$ cat src/rtl/fpu_op_sequencer.sv
// fpu_op_sequencer
//   Issue stage in front of a combinational FPU adder/subtractor
//   (FPU_Arithmatic). Requests (A, B, op) from a valid/ready producer are
//   buffered in a DEPTH-entry FIFO. The FIFO head drives the FPU directly, and
//   the FPU result and flags are captured in an output register that a
//   valid/ready consumer drains in request order. The FIFO and the output
//   register together hold DEPTH+1 requests, and back-to-back throughput is
//   one result per clock.
//
// Optional feature macro: STICKY_FLAGS_EN
//   When defined, sticky overflow/underflow bits are added. Each bit sets when
//   a result carrying that flag is consumed. Both bits clear on reset, on
//   flush or on clr_sticky, and clr_sticky overrides a set on the same edge.
//
// Ports
//   clk, rst_n              clock (rising edge); synchronous active-low reset
//   flush                   synchronous clear of the FIFO and output register
//   in_valid/in_ready       request handshake; in_a, in_b, in_op (0 add, 1 sub)
//   fpu_a/fpu_b/fpu_op      FIFO head to the FPU (all zero when the FIFO is empty)
//   fpu_result/_overflow/_underflow   combinational FPU outputs
//   out_valid/out_ready     result handshake; out_result, out_overflow, out_underflow
//   clr_sticky, sticky_ovf, sticky_unf   only when STICKY_FLAGS_EN is defined
module fpu_op_sequencer #(
  parameter int DEPTH = 4,
  parameter int W     = 32
) (
  input  logic         clk,
  input  logic         rst_n,
  input  logic         flush,
`ifdef STICKY_FLAGS_EN
  input  logic         clr_sticky,
  output logic         sticky_ovf,
  output logic         sticky_unf,
`endif
  input  logic         in_valid,
  output logic         in_ready,
  input  logic [W-1:0] in_a,
  input  logic [W-1:0] in_b,
  input  logic         in_op,
  output logic [W-1:0] fpu_a,
  output logic [W-1:0] fpu_b,
  output logic         fpu_op,
  input  logic [W-1:0] fpu_result,
  input  logic         fpu_overflow,
  input  logic         fpu_underflow,
  output logic         out_valid,
  input  logic         out_ready,
  output logic [W-1:0] out_result,
  output logic         out_overflow,
  output logic         out_underflow
);

  localparam int            AW       = $clog2(DEPTH);
  localparam logic [AW:0]   FULL_CNT = DEPTH[AW:0];

  typedef struct packed {
    logic         op;
    logic [W-1:0] b;
    logic [W-1:0] a;
  } req_t;

  typedef enum logic {S_EMPTY, S_FULL} state_e;

  req_t          mem_q [DEPTH];
  logic [AW-1:0] wr_ptr_q, rd_ptr_q;
  logic [AW:0]   count_q, count_d;
  state_e        state_q, state_d;
  logic [W-1:0]  res_q;
  logic          ovf_q, unf_q;

  logic          fifo_empty;
  logic          push, load;
  req_t          head;

  assign fifo_empty = (count_q == '0);
  // Depends only on the FIFO count, so there is no combinational path from out_ready.
  assign in_ready   = (count_q != FULL_CNT);
  // A request arriving with flush is discarded.
  assign push       = in_valid & in_ready & ~flush;
  assign head       = mem_q[rd_ptr_q];

  assign fpu_a  = fifo_empty ? '0   : head.a;
  assign fpu_b  = fifo_empty ? '0   : head.b;
  assign fpu_op = fifo_empty ? 1'b0 : head.op;

  // Output register FSM. A load captures the FPU result and pops the head at the same edge.
  always_comb begin
    state_d = state_q;
    load    = 1'b0;
    case (state_q)
      S_EMPTY: begin
        if (!fifo_empty) begin
          state_d = S_FULL;
          load    = 1'b1;
        end
      end
      S_FULL: begin
        if (out_ready) begin
          if (!fifo_empty) load    = 1'b1;
          else             state_d = S_EMPTY;
        end
      end
      default: state_d = S_EMPTY;
    endcase
  end

  always_comb begin
    count_d = count_q;
    case ({push, load})
      2'b10:   count_d = count_q + 1'b1;
      2'b01:   count_d = count_q - 1'b1;
      default: count_d = count_q;
    endcase
  end

  // Request storage carries data only; occupancy is tracked by the pointers and count.
  always_ff @(posedge clk) begin
    if (push) mem_q[wr_ptr_q] <= '{op: in_op, b: in_b, a: in_a};
  end

  always_ff @(posedge clk) begin
    if (!rst_n || flush) begin
      count_q  <= '0;
      wr_ptr_q <= '0;
      rd_ptr_q <= '0;
      state_q  <= S_EMPTY;
      res_q    <= '0;
      ovf_q    <= 1'b0;
      unf_q    <= 1'b0;
    end else begin
      count_q <= count_d;
      state_q <= state_d;
      if (push) wr_ptr_q <= wr_ptr_q + 1'b1;
      if (load) begin
        rd_ptr_q <= rd_ptr_q + 1'b1;
        res_q    <= fpu_result;
        ovf_q    <= fpu_overflow;
        unf_q    <= fpu_underflow;
      end
    end
  end

  assign out_valid     = (state_q == S_FULL);
  assign out_result    = res_q;
  assign out_overflow  = ovf_q;
  assign out_underflow = unf_q;

`ifdef STICKY_FLAGS_EN
  logic sticky_ovf_q, sticky_unf_q;

  always_ff @(posedge clk) begin
    if (!rst_n || flush || clr_sticky) begin
      sticky_ovf_q <= 1'b0;
      sticky_unf_q <= 1'b0;
    end else if (out_valid && out_ready) begin
      sticky_ovf_q <= sticky_ovf_q | ovf_q;
      sticky_unf_q <= sticky_unf_q | unf_q;
    end
  end

  assign sticky_ovf = sticky_ovf_q;
  assign sticky_unf = sticky_unf_q;
`endif

endmodule
$ cat config.mk
export PLATFORM = ihp-sg13g2
export DESIGN_NAME = fpu_op_sequencer
export DESIGN_NICKNAME = d
export VERILOG_FILES = /design/src/rtl/fpu_op_sequencer.sv
export SDC_FILE = /design/constraint.sdc
export NUM_CORES = 1
export LEC_CHECK = 0
export ABC_AREA = 1
export BUFFER_PORTS_ARGS = -buffer_cell sg13g2_buf_4
export CAP_MARGIN = 5
export CORE_AREA = 22 22 236 239
export CTS_BUF_LIST = sg13g2_buf_4
export CTS_CLUSTER_DIAMETER = 50
export DETAILED_ROUTE_END_ITERATION = 10
export DIE_AREA = 0 0 258 261
export PLACE_DENSITY = 0.84
export SYNTH_ARGS = -nofsm -noshare
export SYNTH_HDL_FRONTEND = slang
export SYNTH_SLANG_ARGS = --single-unit
export TNS_END_PERCENT = 100
$ cat constraint.sdc
create_clock -name clk -period 2.1 [get_ports clk]
set_input_delay 0.42 -clock clk [delete_from_list [all_inputs] [get_ports clk]]
set_output_delay 0.42 -clock clk [all_outputs]
set_load 0.05 [all_outputs]
; Word level (Yosys, flattened, before mapping)
; Memory sizes are Yosys's and may differ from the RTL's. A register that Yosys moved wholly into a read port is not among the register bits.
; Index checks and enable logic that the tools add are counted.
[classes]
addsub = 4
n_eq_ne = 3
mux = 13
n_bitwise = 4
reduce_logical = 4
[op_table]
columns = cell, n
row1 = $mux 32, 2
row2 = $mux 1, 6
row3 = $pmux 3 s2, 1
row4 = $add 2x1->2 const B, 2
row5 = $mux 2, 2
row6 = $pmux 1 s2, 2
row7 = $add 3x1->3 const B, 1
row8 = $logic_not 3->1, 1
row9 = $ne 3x3->1 const B, 1
row10 = $sub 3x1->3 const B, 1
row11 = $and 1x1->1, 2
row12 = $eq 2x1->1 const B, 1
row13 = $eq 2x2->1 const B, 1
row14 = $not 1->1, 2
row15 = $reduce_bool 2->1, 1
row16 = $logic_not 1->1, 1
row17 = $logic_or 1x1->1, 1
[totals]
reg_bits = 42
ram_bits = 260
in_bits = 104
out_inout_bits = 101
elab_cells = 36
memories = 1
[memory_table]
columns = memory, words, word_bits, read_ports, rd_clocked_by_memory_dff, wr, line
row1 = mem_q, 4, 65, 1, 1, 1, 64  ; req_t mem_q [DEPTH];

; Depth between registers and ports, before layout
; Gate-level depths: netlist of the first run.
[depth]
word_depth = 6
mapped_depth = 10
depth_no_buf = 8

; Least setup slack after synthesis of the first run
; No wires, ideal clock.
[synth_path]
kind = reg2out
start = register with a tool-made name
end = output port fpu_a[22]
arrival_ps = 1010
slack_ps = 670
path_stages_with_launch = 7
path_cell_list = dfrbpq_1 > buf_1 > buf_2 > buf_1 > o21ai_1 > a21o_1 > a21oi_1
[synth_lines]
columns = element, line
row1 = "end, declared", 40  ; output logic [W-1:0] fpu_a,

==> results.yml, run 1 <==
worst_setup_path:
  r2r-end: "mem_q[2][27]"
  required_ps: 1680
  worstReg2RegStart: "count_q[0]"
  crit_top_cell: "buf_2"
  critPathArrivalTime_ps: 1540
  cp_slowest_stage_delay_ps: 250
  r2r_cells: 7
  worstSetupPathType: "flop to output port"
  critPathCapture: "fpu_b[8]"
  path_cells: "buf_8, buf_2, buf_2, buf_2, o21ai_1, a21o_1, a21oi_1, buf_4"
  start_kind: "flop"
  slowest_stage: "dfrbpq_2"
  cp-end-kind: "output port"
  r2r_slack_ps: 700
  crit_fanout: 8
timing:
  relSlewSlack: 0.891
  slew_violations: 0
  fmax_mhz: 510
  hold_viol_final: 0
  fin_worst_skew_ps: 21.9
  fin_crit_ps: 1960
  setup_viol: 0
  holdWs_ps: 180
  post-route-period-util: 0.934
  drv_fanout: 0
  tightest_slew_ps: 274
pwr:
  cellInternalPower_mw: 10.5
  ir_drop_mv: 6.86
  pwr-share-seq: 0.649
  p_leak_nw: 1020
  p_comb_frac: 0.170
  swShare: 0.221
  p_per_area_nw_per_um2: 408
  clockPowerShare: 0.181
  p_switching_mw: 2.97
yosys:
  avgSynthCellArea_um2: 16.6
  ys.flop_type: "dfrbpq_1"
  synth_cell_types: 26
  seq_area_frac_synth: 0.551
  synth_seq_cells: 304
  ys_warn_count: 1
  synth_area_um2: 27000
  synthCells: 1626
hold_path:
  hold_path.startpoint: "in_a[28]"
  hold_class: "input port to flop"
flow_run:
  max-cap-violations: 0
clock_tree:
  cts_root_buf: "buf_4"
  insertion_delay_ps: 400
  hold_buffers: 0
  cts.path.max_buffers: 3
  clkSinkCount: 304
  cts_max_level: 3
  cts_tree: "built"
  cts_buffers: 53
  clk_pin_slew_ps: 50
layout:
  fill_cells: 2123
  multi_input_area_um2: 9210
  antenna_cells: 0
  mostFrequentLayoutCells: "360 x o21ai_1, 304 x tiehi, 302 x dfrbpq_1"
  final_common_cell: "o21ai_1"
  syn2layout_area_growth_pct: 21.9
  layout.cells.non_filler: 2292
  drive_gt1_frac: 0.168
  seqCellArea_um2: 14900
  nets: 2370
route:
  postRouteAntennaNets: 0
  wire_per_inst_um: 22.5
  firstDrtPassIters: 4
  drt_wl_total_um: 51600
  via_per_inst: 5.30
  dr_total_vias: 12100
  drc_errors: 0
  drt_iter0_drc: 706
global_routing:
  grt_max_degree: 9
  grt_pass1_wl_um: 80800
  gr-total-overflow: 0
  grt_pass1_vias: 12600
  antenna_found_initial: 0
  track_usage: 0.0994
status:
  outcome: "complete, no violations"
floorplanning:
  start_util: 0.587
  core-area_um2: 46000
  std_cell_rows: 57
  die_x_um: 258
  die_h_um: 261
  die_area_um2: 67300
  nWellTaps: 0
  ios: 205
place:
  portBuffers: 204
  gp_congestion: 0.554
  dpl.cell_count: 2210
  dp_hpwl_um: 41300
-- cells by family after synthesis --
kind of cell,share of synthesized area
other cells,0.000269
buf+inv,0.108
simple gates,0.154
flops,0.551
xor+xnor,0.000537
compound gates,0.186
-- Yosys cell counts, types with 7 or more instances --
master,count,area [µm²]
nand2_2,43,468
buf_16,11,499
dfrbpq_1,304,14900
a21oi_1,101,916
a21o_1,65,826
buf_2,44,399
inv_1,170,925
buf_8,32,755
buf_4,7,102
nand3_1,69,626
nand2b_1,132,1200
nand2_1,231,1680
o21ai_1,360,3270
buf_1,30,218
nor2_1,8,58.1
-- worst min path at each step --
stage | end | slack, ps | depth (start not counted)
after detailed placement | mem_q[1][23] | 280 | 2
after CTS | mem_q[3][28] | 160 | 3
after floorplan | mem_q[0][19] | 260 | 2
after global routing | mem_q[3][33] | 130 | 3
after global placement | mem_q[1][29] | 270 | 2
final | mem_q[3][28] | 180 | 3
-- power by group through the flow --
| stage | Clock (mW) | Sequential, mW | Combinational (mW) |
|---|---|---|---|
| 5_1_grt | 2.68 | 8.75 | 2.49 |
| 2_1_floorplan | 0 | 8.85 | 1.43 |
| 3_3_place_gp | 0 | 8.80 | 2.18 |
| 6_report | 2.43 | 8.72 | 2.28 |
| 3_5_place_dp | 0 | 8.83 | 2.24 |
| 4_1_cts | 2.46 | 8.72 | 2.25 |
-- worst max-delay path, delay by kind of cell (launching register included) --
family,cells,cell delay (ps)
buffers and inverters,5,630
AO/OA/AOI/OAI,3,290
flip-flops,1,250
-- final cells by class --
cell class | instances | area share
flip-flops and latches | 304 | 0.452
clock buffers | 57 | 0.0251
inverters | 173 | 0.0290
multi-input cells | 1024 | 0.280
clock inverters | 24 | 0.00562
repair buffers | 406 | 0.141
tie cells | 304 | 0.0670
-- stage by stage --
stage | util | total power [mW] | setup slack, ps | setup TNS, ps | instance area (µm²)
after floorplan | - | 10.3 | 670 | 0 | 29200
after global placement | 0.691 | 11.0 | 410 | 0 | 31800
after detailed placement | 0.691 | 11.1 | 349 | 0 | 31800
after CTS | 0.713 | 13.4 | 4.80 | 0 | 32800
after global routing | 0.716 | 13.9 | -4.37 | -4.37 | 32900
final | 0.716 | 13.4 | 139 | 0 | 32900
-- sequential cells by signal, summed over array words and instances (netlist names), named ones only --
register       flops
out_overflow       1
count_q            3
out_underflow      1
wr_ptr_q           2
out_valid          1
mem_q            260
out_result        32
rd_ptr_q           2
-- metal layers --
metal | GRT usage | vias to the layer above | routed length (µm)
Metal1 | - | 6541 | -
Metal2 | 0.260 | 5395 | 29200
Metal3 | 0.148 | 202 | 21100
Metal4 | 0.00154 | 0 | 1260
Metal5 | 0 | - | 0
-- timing repair --
item                                    4_1_cts  5_1_grt
endpoints found under the setup margin       31       44
setup buffers                                 0        1
hold endpoints to repair                      0        0
resized for setup                             6       28
(Power assumes the default switching activity.)
==> inputs of run 2 (changes only) <==
SETUP_SLACK_MARGIN = 0.4   (was unset)
==> run 2 against run 1 <==
Effect of this change: final cell count rose by 1.9%; utilization rose by 6.9 points; combinational power rose by 32%; sequential share of layout area fell by 4.0 points; total power rose by 5.8%; critical path depth fell by 1; flip-flop and latch count did not move; fmax rose by 6.9%; count of clock-buffer cells in the layout did not move; critical path type unchanged; critical endpoint is now fpu_a[31]; highest routed layer unchanged.
==> results.yml, run 2 (synthesis gave the netlist of run 1 again) <==
clock_tree:
  cts.path.max_buffers: 3
  clkSinkCount: 304
  cts_buffers: 53
  hold_buffers: 0
  cts_max_level: 3
  cts_root_buf: "buf_4"
  clk_pin_slew_ps: 50
  cts_tree: "built"
  insertion_delay_ps: 400
flow_run:
  max-cap-violations: 0
layout:
  layout.cells.non_filler: 2336
  finish.utilization: 0.785
  mostFrequentLayoutCells: "360 x o21ai_1, 304 x tiehi, 301 x dfrbpq_1"
  final_area_um2: 36100
  nets: 2414
  registers.top_by_ff_count: "mem_q"
  largest_reg_flops: 260
  syn2layout_area_growth_pct: 33.6
  final_common_cell: "o21ai_1"
  antenna_cells: 0
  drive_gt1_frac: 0.221
pwr:
  p_leak_nw: 961
  p_per_area_nw_per_um2: 393
  ir_drop_mv: 6.86
place:
  portBuffers: 204
  dp_worst_setup_slack_ps: 349
  placed_area_um2: 31800
  dpl.cell_count: 2210
  dp_hpwl_um: 41300
  gp_congestion: 0.554
route:
  drt_wl_total_um: 58900
  via_per_inst: 5.60
  postRouteAntennaNets: 0
  wire_per_inst_um: 25.2
  drc_errors: 0
  dr_total_vias: 13100
  drt_iter0_drc: 920
  firstDrtPassIters: 5
worst_setup_path:
  r2r-end: "mem_q[2][35]"
  start_kind: "flop"
  r2r_cells: 6
  slowest_stage: "dfrbpq_2"
  crit_fanout: 7
  worstSetupPathType: "flop to output port"
  cp_slowest_stage_delay_ps: 240
  critPathCapture: "fpu_a[31]"
  worstReg2RegStart: "count_q[0]"
  r2r_slack_ps: 680
  cp-end-kind: "output port"
  critPathArrivalTime_ps: 1410
  path_cells: "buf_16, buf_16, buf_8, o21ai_1, a21o_1, a21oi_2, buf_8"
  required_ps: 1680
timing:
  relSlewSlack: 0.890
  post-route-period-util: 0.874
  setup_viol: 0
  fin_crit_ps: 1830
  fmax_mhz: 545
  tightest_slew_ps: 276
  hold_viol_final: 0
  slew_violations: 0
  fin_worst_skew_ps: 21.7
  setup_ws_ps: 265
  rsz0062_at_grt: "yes"
  tns_ps: 0
  drv_fanout: 0
global_routing:
  gr-total-overflow: 0
  antenna_found_initial: 0
  grt_max_degree: 9
  grt_pass1_vias: 13000
  grt_pass1_wl_um: 87100
  track_usage: 0.108
floorplanning:
  nWellTaps: 0
  ios: 205
  std_cell_rows: 57
  start_util: 0.587
  core-area_um2: 46000
  die_x_um: 258
  die_h_um: 261
  die_area_um2: 67300
hold_path:
  hold_class: "input port to flop"
status:
  outcome: "complete, no violations"
-- run 2: changes by cell type in the layout (fill, tap and decap cells not counted), sizes merged --
| cell | delta |
|---|---|
| buf | +44 |
-- run 2: repair_timing --
item	in CTS	in global routing
gates resized for setup	281	81
setup endpoints to repair	65	65
cloned	0	0
pin swaps	64	76
hold endpoints to repair	0	0
setup buffers	26	19
-- run 2: how the worst min path moves through the flow --
| stage | start | to | slack, ps | cells past startpoint |
|---|---|---|---|---|
| after floorplan | mem_q[0][19] | mem_q[0][19] | 260 | 2 |
| after global placement | mem_q[1][29] | mem_q[1][29] | 270 | 2 |
| after detailed placement | mem_q[1][23] | mem_q[1][23] | 280 | 2 |
| after CTS | in_a[28] | mem_q[3][28] | 160 | 3 |
| after global routing | in_a[28] | mem_q[3][28] | 130 | 3 |
| final | in_a[20] | mem_q[3][20] | 180 | 3 |
-- run 2: where the power goes --
part           switching [mW]  total (mW)  internal, mW
logic                    1.59        3.02          1.42
clock network            1.39        2.46          1.07
registers               0.245        8.73          8.48
-- run 2: layer usage --
| layer | global-route usage | vias to the layer above | share of wire | routed length, µm |
|---|---|---|---|---|
| Metal1 | - | 6643 | - | - |
| Metal2 | 0.293 | 6007 | 0.57 | 33500 |
| Metal3 | 0.152 | 439 | 0.38 | 22700 |
| Metal4 | 0.00302 | 0 | 0.047 | 2750 |
| Metal5 | 0 | - | 0 | 0 |
-- run 2: worst max-delay path, delay by kind of cell, from the launching register on --
family                 cells  cell delay, ps
AOI/OAI and AO/OA          3             420
buffers and inverters      4             370
DFF                        1             240
-- run 2: layout make-up --
cell class / count / area, µm²
clock buffers: 57 / 827
tie cells: 304 / 2210
multi-input cells: 1024 / 9560
clock inverters: 24 / 185
repair buffers: 450 / 7470
flip-flops and latches: 304 / 14900
inverters: 173 / 969
fillers: 1734 / 9910
-- run 2: per-stage QoR --
step / hold slack (ps) / total power, mW
global route: 131 / 14.7
global placement: 275 / 11.0
floorplan: 265 / 10.3
CTS: 156 / 13.9
finish: 180 / 14.2
detailed placement: 278 / 11.1
==> inputs of run 3 (changes only) <==
ABC_AREA = unset   (was 1)
CORE_AREA = 22 22 178 296   (was 22 22 236 239)
DIE_AREA = 0 0 200 318   (was 0 0 258 261)
PLACE_DENSITY = 0.85   (was 0.84)
==> run 3 against run 2 <==
Effect of this change: first-iteration DRC count decreased by 61%; largest cell class unchanged; count of clock-buffer cells in the layout fell by 8; global-route usage fell by 1.6 points; sequential power up 1%; largest power group unchanged; total power is 14% lower; final cell count is 35% lower.
==> results.yml, run 3 <==
status:
  outcome: "complete, no violations"
timing:
  rsz0062_at_grt: "yes"
  drv_fanout: 0
  slew_violations: 0
  holdWs_ps: 200
  hold_viol_final: 0
  fin_worst_skew_ps: 13.1
  fmax_mhz: 574
  tightest_slew_ps: 355
  tns_ps: 0
  post-route-period-util: 0.829
  fin_crit_ps: 1740
  relSlewSlack: 0.858
  setup_viol: 0
yosys:
  synthSimpleGateAreaFrac: 0.0556
  synth_compound_area_frac: 0.0156
  ys.flop_type: "dfrbpq_1"
  ys_warn_count: 1
  yosys-top-cells-area: "dfrbpq_1 60%, mux2_1 19%, mux4_1 9.9%, nor2b_1 2.5%, buf_8 2.3%"
  synth_comb_area_leader: "multiplexers"
  seq_area_frac_synth: 0.597
  synth_top_area_frac: 0.597
  muxShareOfSynthArea: 0.289
  yosysMostFrequentCell: "dfrbpq_1"
  avgSynthCellArea_um2: 27.3
  synth-xor-area-share: 0.00175
  synthCells: 914
  synth_area_um2: 24900
  yosysTopAreaCell: "dfrbpq_1"
  synth_seq_cells: 304
  synth_cell_types: 26
  synthTopCellsByCount: "304 x dfrbpq_1, 261 x mux2_1, 71 x nand2_1"
hold_path:
  hold_class: "input port to flop"
  min_path_cells: 3
global_routing:
  grt_max_degree: 9
  antenna_found_initial: 0
  track_usage: 0.0925
  gr-total-overflow: 0
  grt_pass1_wl_um: 68100
  grt_pass1_vias: 9338
route:
  wire_per_inst_um: 29.3
  dr_wl_metal4_um: 446
  via_per_inst: 5.49
  wirelength_metal2_um: 25200
  wl_metal3_um: 18800
  drt_iter0_drc: 361
  drc_errors: 0
  drt_wl_total_um: 44400
  firstDrtPassIters: 4
  dr.max_layer_used: "Metal4"
  dr_total_vias: 8331
  postRouteAntennaNets: 0
place:
  placed_area_um2: 30000
  portBuffers: 204
  dp_hpwl_um: 34300
  gp_congestion: 0.578
layout:
  syn2layout_area_growth_pct: 28.6
  mostFrequentLayoutCells: "304 x tiehi, 299 x dfrbpq_1, 261 x mux2_1"
  largest_reg_flops: 260
  registers.top_by_ff_count: "mem_q"
  drive_gt1_frac: 0.250
  final_area_um2: 32100
  nets: 1621
  final_common_cell: "tiehi"
  fill_cells: 1590
  antenna_cells: 0
floorplanning:
  nWellTaps: 0
  core-area_um2: 42300
  die_x_um: 200
  die_h_um: 318
  die_area_um2: 63600
  start_util: 0.589
  std_cell_rows: 72
  ios: 205
worst_setup_path:
  cp_num_buf_inv: 3
  path_cells: "buf_1, buf_8, mux4_1, nor2b_2, buf_8"
  slowest_stage: "dfrbpq_2"
  cp-end-kind: "output port"
  cp_slowest_stage_delay_ps: 280
  worst-path-stages: 5
  required_ps: 1680
  critPathArrivalTime_ps: 1320
  r2r_cells: 6
  worstSetupPathType: "flop to output port"
  start_kind: "flop"
  critPathTopFamily: "buffers and inverters"
  crit_fanout: 8
  crit_top_cell: "buf_8"
  r2r_slack_ps: 600
pwr:
  p_per_area_nw_per_um2: 381
  finalPower_mw: 12.2
  ir_drop_mv: 4.65
  p_leak_nw: 913
clock_tree:
  insertion_delay_ps: 380
  cts_buffers: 47
  hold_buffers: 0
  cts_tree: "built"
  clkSinkCount: 304
  clk_pin_slew_ps: 60
  cts_root_buf: "buf_4"
  cts.path.max_buffers: 3
  cts_max_level: 3
flow_run:
  max-cap-violations: 0
==> run 3: changes by cell type in the layout (fill, tap and decap cells not counted), moves of 64 or more <==
cell,previous run,this run
a21o_1,65,1
inv_1,178,5
nand3_1,69,2
mux4_1,0,65
a21oi_2,66,0
buf_1,127,58
nand2b_1,132,4
o21ai_1,360,1
nand2_1,231,71
mux2_1,0,261
==> run 3: final cells by class <==
| class | instances | area (µm²) | share of cell area |
|---|---|---|---|
| multi-input cells | 536 | 9250 | 0.288 |
| clock buffers | 49 | 711 | 0.0222 |
| flip-flops and latches | 304 | 14900 | 0.465 |
| tie cells | 304 | 2210 | 0.0688 |
| repair buffers | 319 | 4980 | 0.155 |
| inverters | 5 | 27.2 | 0.000849 |
==> run 3: metrics by stage <==
step,utilization,std cells,setup slack [ps]
after global routing,0.758,1517,259
after global placement,0.708,1453,374
after floorplan,-,1217,555
after detailed placement,0.708,1453,311
final,0.758,1517,358
after CTS,0.750,1511,327
==> run 3: worst register-to-register path, stage by stage, from the launching register on <==
cell	delay, ps
dfrbpq_2	220
nor2b_2	100
a21o_1	210
nor3_2	320
buf_8	180
buf_2	160
mux2_1	190
==> run 3: power by group <==
group,internal (mW),switching [mW]
clock,0.863,1.23
sequential,8.62,0.235
combinational,0.840,0.425
==> run 3: cell families after synthesis <==
family,count (synthesis)
muxes,326
DFF,304
and+or+nand+nor,165
AOI/OAI and AO/OA,42
xor gates and xnor gates,3
buffers and inverters,73
other,1
==> run 3: timing repair <==
item / 4_1_cts / 5_1_grt
setup endpoints to repair: 65 / 65
pin swaps: 1 / 1
resized for setup: 150 / 41
setup buffers: 9 / 6
==> run 3: worst paths after layout <==
kind,start,end
worst max register to register,count_q[2],mem_q[3][56]
worst min-delay path,fpu_result[13],out_result[13]
worst min register to register,out_result[26],out_result[26]
worst max-delay path,flop,fpu_a[2]
==> run 3: per-layer routing <==
layer   global-route usage  vias to the layer above
Metal4             0.00144                        0
Metal1                   -                     4500
Metal5                   0                        -
Metal2               0.239                     3769
Metal3               0.139                       62
